--- src/rtl/intersection_controller.sv ---
// Traffic-light controller cycling GREEN -> YELLOW -> ALLRED across NUM_DIR approaches.
// Define DEMAND_SKIP_EN to skip directions without demand and hold green when nobody waits.
module intersection_controller #(
  parameter int unsigned NUM_DIR     = 4,
  parameter int unsigned TIMER_W     = 7,
  parameter int unsigned GREEN_TIME  = 30,
  parameter int unsigned YELLOW_TIME = 5,
  parameter int unsigned ALLRED_TIME = 2
) (
  input  logic               clk,
  input  logic               rst_n,
  input  logic               tick,
  input  logic               enable,
  input  logic [NUM_DIR-1:0] demand,
  output logic [NUM_DIR-1:0] green_light,
  output logic [NUM_DIR-1:0] yellow_light,
  output logic [NUM_DIR-1:0] red_light,
  output logic [2:0]         active_dir,
  output logic [TIMER_W-1:0] master_timer
);

  typedef enum logic [1:0] {IDLE, ALLRED, GREEN, YELLOW} state_t;

  localparam logic [TIMER_W-1:0] T_GREEN  = TIMER_W'(GREEN_TIME);
  localparam logic [TIMER_W-1:0] T_YELLOW = TIMER_W'(YELLOW_TIME);
  localparam logic [TIMER_W-1:0] T_ALLRED = TIMER_W'(ALLRED_TIME);
  localparam logic [TIMER_W-1:0] T_ONE    = TIMER_W'(1);

  state_t               state_q, state_d;
  logic [2:0]           dir_q, dir_d;
  logic [2:0]           nxt_q, nxt_d;
  logic                 adv_q, adv_d;
  logic [TIMER_W-1:0]   timer_q, timer_d;
  logic [NUM_DIR-1:0]   green_q, yellow_q, red_q;
  logic [NUM_DIR-1:0]   green_d, yellow_d, lamp_d;

  function automatic logic [2:0] succ(input logic [2:0] d);
    return (d == 3'(NUM_DIR - 1)) ? 3'd0 : d + 3'd1;
  endfunction

`ifdef DEMAND_SKIP_EN
  logic       skip_found;
  logic [2:0] skip_dir;

  always_comb begin
    logic [7:0] dem8;
    logic [2:0] cand;
    dem8       = 8'(demand);
    skip_found = 1'b0;
    skip_dir   = dir_q;
    cand       = dir_q;
    for (int unsigned k = 1; k < NUM_DIR; k++) begin
      cand = succ(cand);
      if (!skip_found && dem8[cand]) begin
        skip_found = 1'b1;
        skip_dir   = cand;
      end
    end
  end
`else
  logic unused_demand;
  assign unused_demand = ^demand;
`endif

  // adv_q separates a resume from IDLE (serve same direction) from a normal rotation.
  always_comb begin
    state_d = state_q;
    dir_d   = dir_q;
    nxt_d   = nxt_q;
    adv_d   = adv_q;
    timer_d = timer_q;
    if (!enable) begin
      state_d = IDLE;
      timer_d = '0;
    end else if (state_q == IDLE) begin
      state_d = ALLRED;
      timer_d = T_ALLRED;
      adv_d   = 1'b0;
    end else if (tick) begin
      if (timer_q != T_ONE) begin
        timer_d = timer_q - T_ONE;
      end else if (state_q == ALLRED) begin
        state_d = GREEN;
        timer_d = T_GREEN;
        if (adv_q) dir_d = nxt_q;
      end else if (state_q == GREEN) begin
`ifdef DEMAND_SKIP_EN
        if (skip_found) begin
          state_d = YELLOW;
          timer_d = T_YELLOW;
          nxt_d   = skip_dir;
        end else begin
          timer_d = T_GREEN;
        end
`else
        state_d = YELLOW;
        timer_d = T_YELLOW;
        nxt_d   = succ(dir_q);
`endif
      end else begin
        state_d = ALLRED;
        timer_d = T_ALLRED;
        adv_d   = 1'b1;
      end
    end
  end

  always_comb begin
    lamp_d   = {{(NUM_DIR-1){1'b0}}, 1'b1} << dir_d;
    green_d  = (state_d == GREEN)  ? lamp_d : '0;
    yellow_d = (state_d == YELLOW) ? lamp_d : '0;
  end

  always_ff @(posedge clk or negedge rst_n) begin
    if (!rst_n) begin
      state_q  <= IDLE;
      dir_q    <= '0;
      nxt_q    <= '0;
      adv_q    <= 1'b0;
      timer_q  <= '0;
      green_q  <= '0;
      yellow_q <= '0;
      red_q    <= '1;
    end else begin
      state_q  <= state_d;
      dir_q    <= dir_d;
      nxt_q    <= nxt_d;
      adv_q    <= adv_d;
      timer_q  <= timer_d;
      green_q  <= green_d;
      yellow_q <= yellow_d;
      red_q    <= ~(green_d | yellow_d);
    end
  end

  assign green_light  = green_q;
  assign yellow_light = yellow_q;
  assign red_light    = red_q;
  assign active_dir   = dir_q;
  assign master_timer = timer_q;

endmodule

--- config.mk ---
export PLATFORM = asap7
export DESIGN_NAME = intersection_controller
export DESIGN_NICKNAME = d
export VERILOG_FILES = /design/src/rtl/intersection_controller.sv
export SDC_FILE = /design/constraint.sdc
export NUM_CORES = 1
export LEC_CHECK = 0
export BUFFER_PORTS_ARGS = -buffer_cell BUFx2_ASAP7_75t_R
export CORE_ASPECT_RATIO = 1.75
export CORE_MARGIN = 1
export CORE_UTILIZATION = 40
export CORNER = WC
export DETAILED_ROUTE_END_ITERATION = 7
export PLACE_DENSITY = 0.66
export SYNTH_ARGS = -nofsm -noshare
export SYNTH_HDL_FRONTEND = slang
export SYNTH_SLANG_ARGS = --single-unit
--- constraint.sdc ---
# times in ps, capacitances in fF
create_clock -name clk -period 400 [get_ports clk]
set_input_delay 80 -clock clk [delete_from_list [all_inputs] [get_ports clk]]
set_output_delay 80 -clock clk [all_outputs]
set_load 5 [all_outputs]
==> results of run 1 <==
synth_stat cells, types with 2 or more instances:
| library cell | number | area share |
|---|---|---|
| AND3x1 | 13 | 0.052 |
| BUFx2 | 4 | 0.013 |
| AND5x1 | 3 | 0.016 |
| OA21x2 | 13 | 0.061 |
| BUFx6f | 2 | 0.013 |
| AND2x2 | 17 | 0.068 |
| NOR2x1 | 3 | 0.012 |
| DFFASRHQNx1 | 28 | 0.49 |
| INVx1 | 29 | 0.058 |
| NAND2x1 | 11 | 0.044 |
| AND4x2 | 2 | 0.011 |
| OR3x1 | 2 | 0.0080 |
| AO21x1 | 12 | 0.048 |
| AO21x2 | 3 | 0.014 |
| AOI21x1 | 6 | 0.032 |
sequential cells by signal (all words and copies together), names as in the netlist:
name          flops
yellow_light      4
nxt_q             3
state_q           2
green_light       4
active_dir        3
master_timer      7
red_light         4
adv_q             1
worst max path at each step:
stage	depth (start not counted)	endpoint	start	slack, ps
2_1_floorplan	5	green_light[0]	master_timer[1]	-4
3_3_place_gp	5	green_light[1]	master_timer[1]	6
3_5_place_dp	5	yellow_light[1]	master_timer[1]	5
4_1_cts	5	yellow_light[1]	master_timer[1]	0.5
5_1_grt	5	yellow_light[1]	master_timer[1]	-2
6_report	5	yellow_light[1]	master_timer[1]	9
through the flow:
| step | hold WS (ps) | setup WS [ps] | TNS, ps | utilization |
|---|---|---|---|---|
| after floorplan | 37.2 | -4.31 | -27.8 | - |
| after global placement | 91.9 | 6.08 | 0 | 0.518 |
| after detailed placement | 95.0 | 5.01 | 0 | 0.518 |
| after CTS | 2.04 | 0.522 | 0 | 0.525 |
| after global routing | 2.74 | -1.71 | -4.15 | 0.532 |
| final | -0.316 | 8.55 | 0 | 0.532 |
where the power goes:
part	total (W)	switching (W)	internal, W
Clock	0.0000264	0.0000193	0.00000706
Sequential	0.0000443	0.000000898	0.0000433
Combinational	0.0000236	0.0000136	0.00000978
repair_timing:
action | in CTS | in global routing
setup buffers | 1 | 4
pin swaps | 1 | 2
endpoints found under the setup margin | 7 | 7
area by class of cell:
type	count	area [µm²]
repair buffers	44	3.28
flip-flops and latches	28	10.6
inverters	30	1.33
fillers	314	24.6
clock inverters	1	0.0729
tie cells	28	1.22
clock buffers	3	0.219
well taps	70	2.04
multi-input cells	93	9.20
cell families after synthesis:
family / synth area share
other cells: 0.00200
xor+xnor: 0.0153
simple gates: 0.229
flops: 0.485
compound gates: 0.177
buf+inv: 0.0920
metal layers:
layer | vias to the layer above | GRT usage
M7 | - | 0
M3 | 64 | 0.126
M2 | 851 | 0.0922
M1 | 618 | -
M6 | 0 | 0
M4 | 9 | 0.0175
M5 | 0 | 0.0157
worst register-to-register path: cells and delay by family, from the launching register on:
kind               cells  stage delay, ps
and+or+nand+nor        4             229
DFF                    1             105
AOI/OAI and AO/OA      1              34
==> results_dict.tcl, run 1 <==
set metrics [dict create \
    outcome "finished, violations left" \
    violations "hold timing" \
    finalNonFillerCells 297 \
    cp.required_ps 453 \
    r2r_end "yellow_light[1]" \
    timing.max_cap.violations 0 \
    fp.dieH_um 11.8 \
    yosysSeqAreaShare 0.485 \
    rrSetupSlack_ps 9 \
    routed_wl_um 379 \
    synthCells 159 \
    antenna_cells 0 \
    dr.max_layer_used "M5" \
    post_cts_resized 0 \
    ys_warn_count 1 \
    path_class "flop to flop" \
    critical_path.slowest_cell "DFFASRHQNx1" \
    grt-ovfl-total 0 \
    cp-end-kind "flop" \
    drcViolationCount 0 \
    ctsHtreeMaxLevel 1 \
    dp_cells 288 \
    hp-class "input port to asynchronous set/reset pin" \
    drive_above_1_share 0.388 \
    start_util 0.416 \
    root_buffer "BUFx2" \
    synth_ff_type "DFFASRHQNx1" \
    cp-start-kind "flop" \
    dr.pass1.iters 2 \
    place.gp.congestion 0.537 \
    first_iter_violations 21 \
    ant_nets 0 \
    maxSlewHeadroom 0.596 \
    p_per_area_nw_per_um2 3370 \
    cts_tree "done" \
    grtUsageTotal 0.0523 \
    wire_per_inst_um 1.28 \
    portBuffers 25 \
    path_cells "AND4x2 > AND5x2 > AND5x1 > AO21x2 > AND2x2" \
    yosys_register_bits 28 \
    crit_family "simple AND/OR/NAND/NOR gates" \
    tightest_slew_ps 129 \
    layout_commonest_cell "BUFx2" \
    crit_arrival_ps 445 \
    finalPower_w 0.0000942 \
    clock_skew_ps 8.61 \
    drt-vias-per-instance 5.19 \
    max_stage_delay_ps 105 \
    num_rows 35 \
    die_width_um 7.59 \
    syn_avg_cell_area_um2 0.138 \
    clock_path_buffers 2 \
    wl_m2_um 123 \
    m3WireLength_um 217 \
    clk_pin_slew_worst_paths_ps 73 \
    routed-wl-m4_um 30 \
    worstPathMaxFanout 8 \
    worstRegToRegCells 5 \
    min_period_over_period 0.979 \
    hold_viol 2 \
    async_reset_ff_frac 1.00 \
    placed_area_um2 27.3 \
    cts_hold_buf 0 \
    grt_first_pass_wirelength_um 620 \
    min_period_ps 391 \
    slew_violations 0 \
    grt_max_degree 19 \
    io_pins 30 \
    r2r_start "master_timer[1]" \
    dp_hpwl_um 305 \
    vias 1542 \
    fin_nets 236 \
    yosysUniqueCellTypes 26 \
    layout_common_cells "BUFx2, INVx1, DFFASRHQNx1, TIEHIx1, AND2x2" \
    fmax_mhz 2550 \
    coreArea_um2 52.6 \
    cp_num_buf_inv 0 \
    fin_area_um2 28.0 \
    rsz0062_at_grt "yes" \
    p_leak_nw 307 \
    hold_slack_ps -0.316 \
    numCtsBuffers 3 \
    synth_area_um2 21.9 \
    setup_viol 0 \
    grt_pass1_vias 1486 \
    area_growth_pct 27.9 \
    insertion_delay_ps 77 \
    cts.sinks 28 \
    irDropWorstVdd_mv 2.41 \
    die-area_um2 89.4 \
]
No activity file was read; power rests on OpenSTA's default activity.
==> run 2, diff against run 1 <==
--- a/config.mk
+++ b/config.mk
@@ -11,7 +11,6 @@
 export CORE_UTILIZATION = 40
 export CORNER = WC
 export DETAILED_ROUTE_END_ITERATION = 7
-export PLACE_DENSITY = 0.66
 export SYNTH_ARGS = -nofsm -noshare
 export SYNTH_HDL_FRONTEND = slang
 export SYNTH_SLANG_ARGS = --single-unit
==> run 2 against run 1 <==
  * The flow now finishes without violations
  * Sequential power barely moved
  * Cell count rose by 0.67%
  * Critical path depth did not move
  * Clock skew rose by 1.8 ps
  * Largest power group unchanged
==> results_dict.tcl, run 2 (synthesized netlist as in run 1, its figures left out) <==
set metrics [dict create \
    crit_arrival_ps 442 \
    dr.pass1.iters 2 \
    area_growth_pct 29.0 \
    place.gp.congestion 0.521 \
    min_period_over_period 0.979 \
    clk_pin_slew_worst_paths_ps 75 \
    start_util 0.416 \
    finalNonFillerCells 299 \
    slew_violations 0 \
    insertion_delay_ps 78 \
    vias 1560 \
    worstRegToRegCells 5 \
    dp_hpwl_um 335 \
    hold_viol 0 \
    first_iter_violations 34 \
    fin_nets 238 \
    portBuffers 25 \
    tightest_slew_ps 122 \
    preCtsSetupSlack_ps 4.74 \
    critical_path.slowest_cell "DFFASRHQNx1" \
    cp-end-kind "flop" \
    largest_register_ff_count 7 \
    drcViolationCount 0 \
    grt_pass1_vias 1542 \
    root_buffer "BUFx2" \
    p_per_area_nw_per_um2 3550 \
    clock_skew_ps 10.4 \
    timing.max_cap.violations 0 \
    worstPathMaxFanout 7 \
    fp.dieH_um 11.8 \
    cts_tree "done" \
    drt-vias-per-instance 5.22 \
    grt_max_degree 17 \
    path_cells "AND4x2 > AND5x2 > AND5x1 > AO21x2 > AND2x2" \
    cp-start-kind "flop" \
    max_stage_delay_ps 107 \
    numCtsBuffers 3 \
    rsz0062_at_grt "yes" \
    layout_common_cells "BUFx2, INVx1, DFFASRHQNx1, TIEHIx1, AND2x2" \
    irDropWorstVdd_mv 1.62 \
    grtUsageTotal 0.0594 \
    io_pins 30 \
    outcome "finished clean" \
    maxSlewHeadroom 0.619 \
    ctsHtreeMaxLevel 1 \
    grt_first_pass_wirelength_um 695 \
    setup_viol 0 \
    die-area_um2 89.4 \
    die_width_um 7.59 \
    num_rows 35 \
    layout_commonest_cell "BUFx2" \
    dp_cells 289 \
    fmax_mhz 2550 \
    path_class "flop to flop" \
    cts.sinks 28 \
    fin_ws_ps 8.50 \
    hp-class "input port to asynchronous set/reset pin" \
    p_leak_nw 312 \
    min_period_ps 392 \
    drive_above_1_share 0.397 \
    coreArea_um2 52.6 \
    cp.required_ps 451 \
    antenna_cells 0 \
    wire_per_inst_um 1.40 \
    grt-ovfl-total 0 \
    routed_wl_um 419 \
    clock_path_buffers 2 \
    ant_nets 0 \
]
## run 2: changes by cell type in the layout (fill, tap and decap cells not counted), sizes merged
cell	before	now
BUF	47	50
INV	31	30
## run 2: final timing paths
| check | startpoint | end | slack (ps) |
|---|---|---|---|
| setup reg to reg | master_timer[6] | yellow_light[0] | 8 |
| setup / recovery | master_timer[6] | yellow_light[0] | 8 |
| hold / removal | rst_n | green_light[2] | 24 |
| hold reg to reg | nxt_q[1] | nxt_q[1] | 95 |
| max in group asynchronous | rst_n | master_timer[4] | 250 |
| min in group clk | enable | state_q[0] | 57 |
## run 2: where the power goes
group          internal (W)  total (W)  switching (W)  leakage [nW]
registers         0.0000433  0.0000444     0.00000101          59.8
logic             0.0000101  0.0000243      0.0000139           246
clock network     0.0000127  0.0000316      0.0000189          6.13
total             0.0000661   0.000100      0.0000339           312
## run 2: worst max-delay path, delay by kind of cell (launching register included)
| family | cells | cell delay [ps] |
|---|---|---|
| AND/OR/NAND/NOR | 4 | 223 |
| flip-flops | 1 | 107 |
| AO/OA/AOI/OAI | 1 | 33 |
## run 2: metal layers
metal	share of wire	global-route usage	wire, µm
M2	0.32	0.103	134
M3	0.59	0.146	247
M4	0.064	0.0184	27
M5	0.024	0.0166	10
M6	0	0	0
M7	0	0	0
## run 2: cell type report
cell class | instances | area [µm²]
Clock buffer | 4 | 0.394
Fill cell | 304 | 24.3
Inverter | 30 | 1.33
Multi-Input combinational cell | 93 | 9.21
Sequential cell | 28 | 10.6
Tap cell | 70 | 2.04
Tie cell | 28 | 1.22
Timing Repair Buffer | 46 | 3.40
## run 2: per-stage QoR
stage	cell area (µm²)	hold slack [ps]	util	power, W	TNS [ps]
4_1_cts	27.9	0.961	0.531	0.000101	0
6_report	28.2	23.7	0.537	0.000100	0
2_1_floorplan	23.1	37.2	-	0.0000633	-27.8
3_5_place_dp	27.3	97.2	0.520	0.0000692	0
3_3_place_gp	27.3	94.0	0.520	0.0000689	0
5_1_grt	28.2	22.7	0.537	0.000104	-0.282
## run 2: timing repair
item / in CTS / in global routing
pin swaps: 3 / 0
hold buffers: 0 / 1
resized for setup: 0 / 1
setup endpoints to repair: 6 / 5
hold endpoints to repair: 0 / 11
setup buffers: 2 / 3
==> run 3, diff against run 2 <==
--- a/config.mk
+++ b/config.mk
@@ -8,9 +8,11 @@
 export BUFFER_PORTS_ARGS = -buffer_cell BUFx2_ASAP7_75t_R
 export CORE_ASPECT_RATIO = 1.75
 export CORE_MARGIN = 1
-export CORE_UTILIZATION = 40
+export CORE_UTILIZATION = 45
 export CORNER = WC
 export DETAILED_ROUTE_END_ITERATION = 7
+export MAX_ROUTING_LAYER = M5
+export PLACE_DENSITY = 0.7
 export SYNTH_ARGS = -nofsm -noshare
 export SYNTH_HDL_FRONTEND = slang
 export SYNTH_SLANG_ARGS = --single-unit
==> run 3 against run 2 <==
  * Largest power group unchanged
  * Clock-buffer cell count is 1 lower
  * Critical endpoint is now yellow_light[1]
  * Cell area is 0.72% lower
  * Critical path depth stayed put
  * Fmax is 0.13% higher
  * Hold slack worse by 15 ps
==> results_dict.tcl, run 3 (synthesized netlist as in run 1, its figures left out) <==
set metrics [dict create \
    largest_register_ff_count 7 \
    p_sw_w 0.0000339 \
    max_stage_delay_ps 105 \
    coreArea_um2 46.7 \
    root_buffer "BUFx2" \
    ant_nets 0 \
    tightest_slew_ps 143 \
    vias 1578 \
    layout_common_cells "BUFx2, INVx1, DFFASRHQNx1, TIEHIx1, AND2x2" \
    crit_arrival_ps 443 \
    critical_path.slowest_cell "DFFASRHQNx1" \
    dp_hpwl_um 328 \
    cts_hold_buf 0 \
    p_leak_nw 310 \
    grt_pass1_vias 1598 \
    irDropWorstVdd_mv 1.56 \
    maxSlewHeadroom 0.553 \
    p_sw_frac 0.358 \
    slew_violations 0 \
    grt_first_pass_wirelength_um 671 \
    outcome "finished clean" \
    clock_path_buffers 2 \
    insertion_delay_ps 77 \
    share_seq_of_total_power 0.468 \
    num_rows 33 \
    hp-class "input port to asynchronous set/reset pin" \
    grtUsageTotal 0.0826 \
    cts.sinks 28 \
    cp-start-kind "flop" \
    numCtsBuffers 3 \
    io_pins 30 \
    path_cells "AND4x2 > AND5x2 > AND5x1 > AO21x2 > AND2x2" \
    cp_num_buf_inv 0 \
    min_period_ps 391 \
    cts_tree "done" \
    path_depth 5 \
    intPower_w 0.0000605 \
    ctsHtreeMaxLevel 1 \
    timing.max_cap.violations 0 \
    fp.dieH_um 11.2 \
    pwr-share-clk 0.276 \
    fmax_mhz 2560 \
    first_iter_violations 27 \
    area_growth_pct 28.1 \
    drcViolationCount 0 \
    drive_above_1_share 0.393 \
    grt-ovfl-total 0 \
    worstRegToRegCells 5 \
    finalSetupTns_ps 0 \
    clock_skew_ps 8.84 \
    place.gp.congestion 0.596 \
    die-area_um2 81.6 \
    fillerInstances 274 \
    wire_per_inst_um 1.37 \
    antenna_cells 0 \
    setup_viol 0 \
    final_util 0.600 \
    crit_family "simple AND/OR/NAND/NOR gates" \
    min_period_over_period 0.978 \
    die_width_um 7.27 \
    p_comb_frac 0.256 \
    start_util 0.469 \
    fin_nets 238 \
    cp-end-kind "flop" \
    portBuffers 25 \
    cp.required_ps 452 \
    drt-vias-per-instance 5.35 \
    layout_commonest_cell "BUFx2" \
    grt_max_degree 20 \
    routed_wl_um 404 \
    path_class "flop to flop" \
    worstPathMaxFanout 8 \
    p_per_area_nw_per_um2 3380 \
    hold_viol 0 \
    dr.pass1.iters 2 \
    clk_pin_slew_worst_paths_ps 73 \
]
## run 3: cell type report
cell class,instances,area (µm²),area share
clock buffers,3,0.219,0.00781
tie cells,28,1.22,0.0437
multi-input cells,93,9.20,0.328
well taps,66,1.92,0.0687
clock inverters,1,0.0729,0.00260
inverters,30,1.33,0.0474
repair buffers,46,3.43,0.122
flip-flops and latches,28,10.6,0.379
## run 3: worst reg2reg max path, stage delays in order (launching register included)
cell         delay (ps)
DFFASRHQNx1         105
AND4x2               65
AND5x2               64
AND5x1               65
AO21x2               34
AND2x2               33
## run 3: metal layers
layer | global-route usage | wire length (µm)
M5 | 0.0198 | 12
M4 | 0.0136 | 26
M6 | - | 0
M2 | 0.113 | 124
M3 | 0.156 | 241
M7 | - | 0
## run 3: worst paths after layout
| kind | start | endpoint | slack, ps |
|---|---|---|---|
| setup / recovery | master_timer[1] | yellow_light[1] | 9 |
| hold / removal | rst_n | active_dir[1] | 9 |
| setup reg to reg | master_timer[1] | yellow_light[1] | 9 |
| hold reg to reg | nxt_q[1] | nxt_q[1] | 93 |
| max in group asynchronous | rst_n | yellow_light[1] | 271 |
| min in group clk | enable | state_q[0] | 58 |
## run 3: timing repair
action / 4_1_cts / 5_1_grt
setup buffers: 0 / 5
pin swaps: 1 / 1
gates cloned: 0 / 0
gates resized for setup: 0 / 0
endpoints found under the setup margin: 2 / 8
## run 3: stage by stage
step           hold slack [ps]  area (µm²)  cells  setup WS [ps]  total power, W
6_report                  8.62        28.0    295           8.99       0.0000947
5_1_grt                   5.46        28.0    295        -0.0325       0.0000984
4_1_cts                   10.3        27.6    290           4.13       0.0000948
3_5_place_dp              96.0        27.4    286           10.6       0.0000695
3_3_place_gp              94.6        27.4    286           11.9       0.0000692
2_1_floorplan             37.2        23.1    186          -4.31       0.0000633
## run 3: power by group through the flow
stage / clock (W) / combinational (W) / sequential, W
floorplan: 0 / 0.0000169 / 0.0000465
global placement: 0 / 0.0000234 / 0.0000458
detailed placement: 0 / 0.0000237 / 0.0000458
CTS: 0.0000266 / 0.0000238 / 0.0000444
global route: 0.0000284 / 0.0000255 / 0.0000445
finish: 0.0000261 / 0.0000242 / 0.0000443
